`config.mk`:
```
export PLATFORM = ihp-sg13g2
export DESIGN_NAME = pipe_stall_arbiter
export DESIGN_NICKNAME = d
export VERILOG_FILES = /design/src/rtl/pipe_stall_arbiter.sv
export SDC_FILE = /design/constraint.sdc
export NUM_CORES = 1
export LEC_CHECK = 0
export BUFFER_PORTS_ARGS = -buffer_cell sg13g2_buf_2
export CORE_ASPECT_RATIO = 0.75
export CORE_MARGIN = 30
export CORE_UTILIZATION = 39
export DETAILED_ROUTE_END_ITERATION = 12
export PLACE_DENSITY = 0.7
export SLEW_MARGIN = 25
export SYNTH_ARGS = -nofsm -noshare
export SYNTH_HDL_FRONTEND = slang
export SYNTH_SLANG_ARGS = --single-unit
```
`constraint.sdc`:
```
create_clock -name clk -period 1.1 [get_ports clk]
set_input_delay 0.165 -clock clk [delete_from_list [all_inputs] [get_ports clk]]
set_output_delay 0.165 -clock clk [all_outputs]
set_load 0.01 [all_outputs]
```
`src/rtl/pipe_stall_arbiter.sv`:
```
// pipe_stall_arbiter: round-robin grant of two pipelines into one registered output slot, stalling the loser; `ARB_STALL_CNT_EN adds saturating stall counters
module pipe_stall_arbiter #(
  parameter int DATA_W = 32,
  parameter int CNT_W = 16
) (
  input  logic              clk,
  input  logic              reset,
  input  logic              in_valid_1,
  input  logic [DATA_W-1:0] in_data_1,
  input  logic              in_valid_2,
  input  logic [DATA_W-1:0] in_data_2,
  output logic              stall_1,
  output logic              stall_2,
  output logic              out_valid,
  output logic [DATA_W-1:0] out_data,
  output logic              out_src,
  input  logic              out_ready
`ifdef ARB_STALL_CNT_EN
  ,
  output logic [CNT_W-1:0]  stall_cnt_1,
  output logic [CNT_W-1:0]  stall_cnt_2
`endif
);
  typedef enum logic {PRI1, PRI2} pri_t;
  pri_t state, state_nx;
  logic accept, grant_1, grant_2;
  always_comb begin
    accept = ~out_valid | out_ready;
    grant_1 = accept & in_valid_1 & (~in_valid_2 | state == PRI1);
    grant_2 = accept & in_valid_2 & (~in_valid_1 | state == PRI2);
    state_nx = (accept & in_valid_1 & in_valid_2) ? (state == PRI1 ? PRI2 : PRI1) : state;
    stall_1 = in_valid_1 & ~grant_1;
    stall_2 = in_valid_2 & ~grant_2;
  end
  always_ff @(posedge clk) begin
    if (reset) begin
      state <= PRI1;
      out_valid <= 1'b0;
      out_data <= '0;
      out_src <= 1'b0;
    end else begin
      state <= state_nx;
      if (accept) begin
        out_valid <= grant_1 | grant_2;
        if (grant_1 | grant_2) begin
          out_data <= grant_2 ? in_data_2 : in_data_1;
          out_src <= grant_2;
        end
      end
    end
  end
`ifdef ARB_STALL_CNT_EN
  always_ff @(posedge clk) begin
    if (reset) begin
      stall_cnt_1 <= '0;
      stall_cnt_2 <= '0;
    end else begin
      stall_cnt_1 <= stall_cnt_1 + CNT_W'(stall_1 & ~&stall_cnt_1);
      stall_cnt_2 <= stall_cnt_2 + CNT_W'(stall_2 & ~&stall_cnt_2);
    end
  end
`endif
endmodule

```
# [Yosys cells after proc, flatten, opt, wreduce, memory -nomap -nowiden]
# Cells that the tools add are included.
[classes] mux=2 n_bitwise=17 reduce_logical=1
[ops] op="$mux 32" count=1
[ops] op="$and 1x1->1" count=7
[ops] op="$not 1->1" count=6
[ops] op="$or 1x1->1" count=4
[ops] op="$reduce_and 2->1" count=1
[ops] op="$mux 1" count=1
[word_totals] ff_bits=35 input_bits=69 out_inout_bits=36 word_cells=24

# [Longest topological paths before layout]
# Gate-level depths: netlist of run 1.
[depth] word_depth=6 ltp_mapped=7 mapped_depth_nobuf=4

# [Least setup slack after synthesis of run 1]
# OpenSTA, ideal clock, no wires.
[synth_path] kind="reg-to-reg" from="register state" to="register out_data[0]" setup_time_ns=0.126 arrival_time_ns=0.803 required_ns=0.974 slack_ns=0.172 path_stages_with_launch=8 path_buffers=3 synth_period_minus_slack_ns=0.928 path_cell_list="dfrbpq_1 -> nand2b_1 -> buf_2 -> nand3_1 -> buf_4 -> buf_8 -> a221oi_1 -> nor3_1"
[synth_between] elab_chain_len=5 elab_cells_between_ends=8 classes_between="mux (1); bitwise (6); reduce/logical (1)"
[synth_rtl] item="from (decl)" line_no="25" source="pri_t state, state_nx;"
[synth_rtl] item="from (signal assigned)" line_no="42" source="state <= state_nx;"
[synth_rtl] item="$not 1->1"
[synth_rtl] item="$or 1x1->1" line_no="29" source="grant_1 = accept & in_valid_1 & (~in_valid_2 | state == PRI1);"
[synth_rtl] item="$and 1x1->1" line_no="29"
[synth_rtl] item="$or 1x1->1" line_no="45" source="if (grant_1 | grant_2) begin"
[synth_rtl] item="$reduce_and 2->1 (no source line)"
[synth_rtl] item="to (signal assigned)" line_no="46" source="out_data <= grant_2 ? in_data_2 : in_data_1;"
[synth_rtl] item="to (decl)" line_no="15" source="output logic [DATA_W-1:0] out_data,"
# Parallel ways exist; a longest one is shown, timed or not.
# A chain may end at the register's enable or synchronous reset.

# [Worst setup path after layout of run 1]
[layout_path] from="register state" to="register out_data[28]"
# Same word-level chain as after synthesis.

==> results of run 1 <==
## per-stage QoR
stage	power [mW]	setup TNS, ns	util
floorplan	2.17	0	-
global placement	2.43	0	0.553
detailed placement	2.44	0	0.553
CTS	3.07	0	0.573
global route	3.17	-0.0340	0.576
finish	3.05	0	0.576
## registers in the layout (all words and copies together), names as in the netlist
name and count:
out_data 32, state 1, out_valid 1, out_src 1
## power by group
| part | internal, mW | switching (mW) |
|---|---|---|
| Sequential | 1.85 | 0.0351 |
| Clock | 0.313 | 0.311 |
| Combinational | 0.271 | 0.265 |
## kinds of logic (layout without fill, tap and decap cells)
family,after synthesis,after routing,synth area share
AOI/OAI and AO/OA,35,35,0.145
buffers and inverters,23,156,0.0706
DFF,35,35,0.506
and+or+nand+nor,109,109,0.272
other,1,35,0.00214
xor gates and xnor gates,1,1,0.00428
## worst max-delay path, delay by kind of cell, from the launching register on
family / cells / cell delay (ns)
AOI/OAI and AO/OA: 1 / 0.15
DFF: 1 / 0.20
and+or+nand+nor: 3 / 0.28
buffers and inverters: 2 / 0.29
## cells in the mapped netlist (all sizes together)
| cell | instances |
|---|---|
| a21oi | 3 |
| a221oi | 32 |
| and2 | 34 |
| buf | 23 |
| dfrbpq | 35 |
| nand2 | 1 |
| nand2b | 2 |
| nand3 | 2 |
| nor2 | 35 |
| nor2b | 2 |
| nor3 | 32 |
| or2 | 1 |
| tiehi | 1 |
| xor2 | 1 |
## repair_timing
item | CTS | global route
endpoints found under the setup margin | 1 | 21
hold buffers | 0 | 0
setup buffers | 1 | 2
gates resized for setup | 0 | 4
pin swaps | 0 | 8
## cells in the final DEF, fill, tap and decap left out
cell type and instances:
nand2_1 1, dfrbpq_1 34, inv_1 5, nor2b_2 1
nor2_1 35, tiehi 35, a21oi_1 3, buf_1 19
nand2b_1 2, buf_8 2, a221oi_1 32, and2_1 34
buf_4 18, dfrbpq_2 1, nand3_1 2, xor2_1 1
or2_1 1, buf_2 112, nor2b_1 1, nor3_1 32
## routing by layer
metal	vias to the layer above	wire length, µm	global-route usage	share of wire
Metal5	-	0	0	0
Metal4	0	17	0	0.0017
Metal3	10	4570	0.0940	0.46
Metal2	837	5440	0.139	0.54
Metal1	1061	-	-	-
## final cells by class
cell class / count / share of cell area
multi-input cells: 145 / 0.293
clock buffers: 9 / 0.0267
clock inverters: 5 / 0.00556
repair buffers: 142 / 0.272
flip-flops and latches: 35 / 0.351
tie cells: 35 / 0.0519
## worst min path at each step
| stage | to | cells past startpoint | slack [ns] |
|---|---|---|---|
| 2_1_floorplan | out_src$_SDFFE_PP0P_ | 2 | 0.30 |
| 4_1_cts | out_data[12]$_SDFFE_PP0P_ | 2 | 0.14 |
| 5_1_grt | out_data[12]$_SDFFE_PP0P_ | 2 | 0.13 |
| 3_3_place_gp | out_src$_SDFFE_PP0P_ | 2 | 0.29 |
| 6_report | out_data[12]$_SDFFE_PP0P_ | 2 | 0.13 |
| 3_5_place_dp | out_src$_SDFFE_PP0P_ | 2 | 0.29 |
==> flow_summary.yaml, run 1 <==
outcome:
  outcome: "complete, no violations"
layout:
  multi_input_area_um2: 1430
  fin_nets: 437
  antenna_cells: 0
  n_fill_cell: 500
  syn_to_final_growth_pct: 44.3
  final-seq-area_um2: 1720
  design_area_um2: 4890
  drive_gt1_frac: 0.361
  fin_cells: 371
routing:
  drt_iter0_drc: 76
  drt-total-wl_um: 10000
  vias: 1908
  drc_errors: 0
  routedWlPerCell_um: 27.0
  drt_first_pass_iters: 4
  via_per_inst: 5.14
  antenna_left: 0
clock_network:
  cts.clk_slew.worst_paths_ns: 0.04
  cts_root_buf: "buf_4"
  clk_latency_ns: 0.22
  clock_sinks: 35
  cts_tree: "done"
  numCtsBuffers: 9
  cts.htree.levels: 3
  clk_path_buf_depth: 2
setup_path:
  path_cells: "nand2b_1, buf_2, buf_1, and2_1, a221oi_1, nor3_1"
  crit_path_end: "out_data[28]$_SDFFE_PP0P_"
  r2r_setup_slack_ns: 0.07
  cp-startpoint: "state$_SDFFE_PP0P_"
  start_kind: "register"
  worstSetupEndpointType: "register"
  reg2reg_depth: 6
  cp.arrival_ns: 1.14
  cpPeakStageDelay_ns: 0.20
  rr_startpoint: "state$_SDFFE_PP0P_"
  critical_path_required_ns: 1.20
  path_class: "register to register"
  crit_fanout: 8
  r2r-end: "out_data[28]$_SDFFE_PP0P_"
  cp_slowest_cell: "dfrbpq_2"
die:
  pin_count: 105
  core_area_um2: 8500
  die_area_um2: 23600
  start_util: 0.399
  dieWidth_um: 168
  nWellTaps: 0
  rows: 21
  fp.dieH_um: 141
hold_path:
  holdCritStartpoint: "reset"
  hold_class: "primary input to register"
grt:
  track_usage: 0.0570
  grt_pass1_vias: 2099
  grt_overflow_total: 0
  grt_pass1_wl_um: 14500
  antenna_found_initial: 0
  grt_start_max_net_pins: 9
sta:
  rsz0062_at_grt: "yes"
  max_slew_margin: 0.934
  final-hold-violation-count: 0
  min_period_ns: 1.03
  drv_fanout: 0
  drv_slew: 0
  setup_slack_ns: 0.0674
  fin_crit_sh: 0.939
  finClkSkew_ns: 0.00281
  worst-slew-pin-transition_ns: 0.166
  max_freq_mhz: 968
  hold_ws_ns: 0.134
  setup_viol: 0
logic_synthesis:
  post_synth_num_cell_types: 17
  synth_area_leaders: "dfrbpq_1 (51%), a221oi_1 (14%), and2_1 (9.1%)"
  ys_seq_area_frac: 0.506
  yosysTopAreaCell: "dfrbpq_1"
  yosys.area.top_type_share: 0.506
  synthCells: 204
  syn_area_um2: 3390
  synth_warnings: 1
  synth-seq-cells: 35
  syn_avg_cell_area_um2: 16.6
pwr:
  p_leak_nw: 248
  ir_drop_v: 0.00613
  p_per_area_nw_per_um2: 623
job:
  maxCapViolCount: 0
placed_design:
  preCtsSetupSlack_ns: 0.0309
  place_congestion: 0.554
  dp_hpwl_um: 8360
  io_buffers: 104
  post_dp_cell_area_um2: 4700
  dp.cells: 354
Note: power is estimated with default switching activity, not from simulation.
==> run 2: changes to the inputs <==
==> constraint.sdc (replaced) <==
create_clock -name clk -period 1.1 [get_ports clk]
set_input_delay 0.055 -clock clk [delete_from_list [all_inputs] [get_ports clk]]
set_output_delay 0.055 -clock clk [all_outputs]
set_load 0.01 [all_outputs]
==> flow_summary.yaml, run 2 (same netlist as run 1, synthesis figures left out) <==
pwr:
  intPower_mw: 2.43
  p_per_area_nw_per_um2: 625
  ir_drop_v: 0.00342
  switching_power_mw: 0.611
  p_leak_nw: 249
  p_total_mw: 3.05
  power_frac_seq: 0.620
  comb_power_share: 0.176
  swShare: 0.201
  clockPowerShare: 0.204
sta:
  drv_slew: 0
  final-hold-violation-count: 0
  finClkSkew_ns: 0.00255
  min_period_ns: 1.04
  hold_ws_ns: 0.0398
  rsz0062_at_grt: "yes"
  setup_slack_ns: 0.0578
  final.setup.tns_ns: 0
  setup_viol: 0
  worst-slew-pin-transition_ns: 0.205
  max_freq_mhz: 960
  fin_crit_sh: 0.947
  max_slew_margin: 0.918
  drv_fanout: 0
routing:
  wl_metal2_um: 5400
  routed.top_layer: "Metal4"
  routedWlPerCell_um: 27.9
  drt_iter0_drc: 141
  drc_errors: 0
  drt_first_pass_iters: 4
  dr_wl_metal3_um: 4800
  drt-total-wl_um: 10300
  wl_metal4_um: 117
  antenna_left: 0
  via_per_inst: 5.25
  vias: 1944
die:
  start_util: 0.399
  fp.dieH_um: 141
  dieWidth_um: 168
  rows: 21
  nWellTaps: 0
  die_area_um2: 23600
  pin_count: 105
  core_area_um2: 8500
grt:
  track_usage: 0.0580
  grt_pass1_wl_um: 14800
  grt_pass1_vias: 2113
  antenna_found_initial: 0
  grt_overflow_total: 0
  grt_start_max_net_pins: 9
setup_path:
  path_class: "register to register"
  cp_slowest_cell: "dfrbpq_1"
  start_kind: "register"
  critical_path_required_ns: 1.20
  worstSetupEndpointType: "register"
  cp.arrival_ns: 1.14
  cpPeakStageDelay_ns: 0.21
  path_cells: "nand2b_2, and2_1, buf_1, a221oi_1, nor3_1"
  crit_fanout: 8
  path_buf_inv: 1
  critical-path-top-delay-family: "simple AND/OR/NAND/NOR gates"
layout:
  largest_register_ffs: 32
  top_register: "out_data"
  fin_util: 0.574
  syn_to_final_growth_pct: 43.7
  fin_cells: 370
  design_area_um2: 4870
  fin_nets: 436
  antenna_cells: 0
  mostFrequentLayoutCells: "buf_2 (116), nor2_1 (35), tiehi (35), and2_1 (34), dfrbpq_1 (34)"
  drive_gt1_frac: 0.359
  n_fill_cell: 508
  mostFrequentLayoutCell: "buf_2"
clock_network:
  cts.clk_slew.worst_paths_ns: 0.04
  clk_latency_ns: 0.22
  clock_sinks: 35
  numCtsBuffers: 9
  cts.htree.levels: 3
  cts_hold_buffers: 0
  cts_root_buf: "buf_4"
  cts_tree: "done"
  clk_path_buf_depth: 2
placed_design:
  dp_hpwl_um: 8670
  place_congestion: 0.552
  preCtsSetupSlack_ns: 0.0355
  io_buffers: 104
  post_dp_cell_area_um2: 4660
  dp.cells: 354
job:
  maxCapViolCount: 0
hold_path:
  hold_class: "primary input to register"
outcome:
  outcome: "complete, no violations"
## run 2: changes by cell type in the layout (fill, tap and decap cells not counted), sizes merged
cell and change:
buf -1
## run 2: final timing paths
kind         slack [ns]                     start                         to  cells past startpoint
max reg2reg        0.06    out_valid$_SDFFE_PP0P_  out_data[28]$_SDFFE_PP0P_                      5
max                0.06    out_valid$_SDFFE_PP0P_  out_data[28]$_SDFFE_PP0P_                      5
min reg2reg        0.31  out_data[8]$_SDFFE_PP0P_   out_data[8]$_SDFFE_PP0P_                      2
min                0.04                     reset  out_data[11]$_SDFFE_PP0P_                      2
## run 2: what timing repair did
item                                   4_1_cts  5_1_grt
setup endpoints to repair                    0       28
endpoints found under the hold margin        0        0
gates resized for setup                      0        9
setup buffers                                0        3
## run 2: cell type report
cell class	instances	area (µm²)	share of cell area
flip-flops and latches	35	1720	0.352
clock inverters	5	27.2	0.00558
tie cells	35	254	0.0521
repair buffers	141	1310	0.268
clock buffers	9	131	0.0268
multi-input cells	145	1440	0.295
## run 2: routing by layer
metal	track usage	vias up
Metal1	-	1056
Metal2	0.137	855
Metal3	0.0991	33
Metal4	0	0
Metal5	0	-
## run 2: power groups by stage
stage	registers, mW	clock network, mW	logic [mW]
finish	1.89	0.621	0.536
CTS	1.89	0.645	0.531
global placement	1.90	0	0.522
floorplan	1.92	0	0.250
global route	1.89	0.687	0.591
detailed placement	1.91	0	0.530
==> run 3: changes to the inputs <==
REMOVE_ABC_BUFFERS = 1   (was not set)
==> flow_summary.yaml, run 3 (same netlist as run 1, synthesis figures left out) <==
outcome:
  outcome: "complete, no violations"
setup_path:
  cp.arrival_ns: 1.14
  worstSetupEndpointType: "register"
  critical_path_required_ns: 1.21
  start_kind: "register"
  crit_fanout: 7
  path_class: "register to register"
pwr:
  ir_drop_v: 0.00660
  p_leak_nw: 252
  p_per_area_nw_per_um2: 628
sta:
  drv_slew: 0
  finClkSkew_ns: 0.00511
  max_freq_mhz: 965
  drv_fanout: 0
  setup_viol: 0
  fin_crit_sh: 0.942
  final-hold-violation-count: 0
  hold_ws_ns: 0.0369
  min_period_ns: 1.04
  worst-slew-pin-transition_ns: 0.157
  max_slew_margin: 0.937
grt:
  grt_overflow_total: 0
  grt_pass1_wl_um: 14900
  track_usage: 0.0587
  antenna_found_initial: 0
  grt_pass1_vias: 2163
  grt_start_max_net_pins: 9
clock_network:
  cts.clk_slew.worst_paths_ns: 0.04
  cts_tree: "done"
  cts_hold_buffers: 0
  clk_path_buf_depth: 2
  cts_root_buf: "buf_4"
  clk_latency_ns: 0.23
  clock_sinks: 35
  numCtsBuffers: 9
  cts.htree.levels: 3
die:
  dieWidth_um: 168
  pin_count: 105
  rows: 21
  core_area_um2: 8500
  nWellTaps: 0
  start_util: 0.399
  die_area_um2: 23600
  fp.dieH_um: 141
layout:
  fin_util: 0.571
  syn_to_final_growth_pct: 43.2
  final-seq-area_um2: 1720
  largest_register_ffs: 32
  mostFrequentLayoutCell: "buf_2"
  antenna_cells: 0
  n_fill_cell: 496
  fin_nets: 437
  top_register: "out_data"
  mostFrequentLayoutCells: "buf_2 (112), tiehi (35), nor2_1 (34), and2_1 (33), dfrbpq_1 (33)"
  drive_gt1_frac: 0.353
  multi_input_area_um2: 1440
hold_path:
  hold_class: "primary input to register"
routing:
  routedWlPerCell_um: 27.7
  antenna_left: 0
  via_per_inst: 5.22
  drt_iter0_drc: 149
  drt_first_pass_iters: 4
  drc_errors: 0
  vias: 1937
  drt-total-wl_um: 10300
job:
  maxCapViolCount: 0
placed_design:
  io_buffers: 104
  dp_hpwl_um: 8650
  place_congestion: 0.568
## run 3: power by group
group	total, mW	internal (mW)	switching, mW
combinational	0.526	0.261	0.265
sequential	1.89	1.85	0.0375
clock	0.630	0.313	0.317
total	3.05	2.43	0.619
## run 3: metal layers
layer   vias up  track usage  wire [µm]
Metal1     1056            -          -
Metal2      852        0.130       4870
Metal3       29        0.107       5250
Metal4        0            0        166
Metal5        -            0          0
## run 3: path summary, 6_finish.rpt
check / from / endpoint / slack (ns) / cells after the start
max: out_valid$_SDFFE_PP0P_ / out_data[29]$_SDFFE_PP0P_ / 0.06 / 6
min: reset / out_data[2]$_SDFFE_PP0P_ / 0.04 / 2
max reg2reg: out_valid$_SDFFE_PP0P_ / out_data[29]$_SDFFE_PP0P_ / 0.06 / 6
min reg2reg: out_src$_SDFFE_PP0P_ / out_src$_SDFFE_PP0P_ / 0.30 / 2
## run 3: per-stage QoR
stage,cells,total power [mW],setup slack (ns),area (µm²),setup TNS [ns]
after global placement,356,2.42,0.0736,4660,0
after detailed placement,356,2.43,0.0344,4660,0
after global routing,371,3.18,-0.0231,4860,-0.112
after floorplan,215,2.13,-0.638,3400,-21.31
after CTS,370,3.06,0.0152,4820,0
final,371,3.05,0.0633,4860,0
## run 3: area by class of cell
type / count / area share
tie: 35 / 0.0523
timing repair buffer: 142 / 0.265
clock inverter: 5 / 0.00561
sequential: 35 / 0.354
clock buffer: 9 / 0.0269
multi-input combinational: 145 / 0.296
## run 3: critical path, cell delays in order, from the launching register on
cell,delay (ns)
dfrbpq_2,0.20
nand2b_1,0.08
nand3_1,0.17
buf_4,0.14
buf_1,0.10
a221oi_1,0.17
nor3_1,0.07
## run 3: timing repair
item	CTS	global route
gates resized for setup	0	11
endpoints found under the hold margin	0	0
setup buffers	0	1
endpoints found under the setup margin	0	33
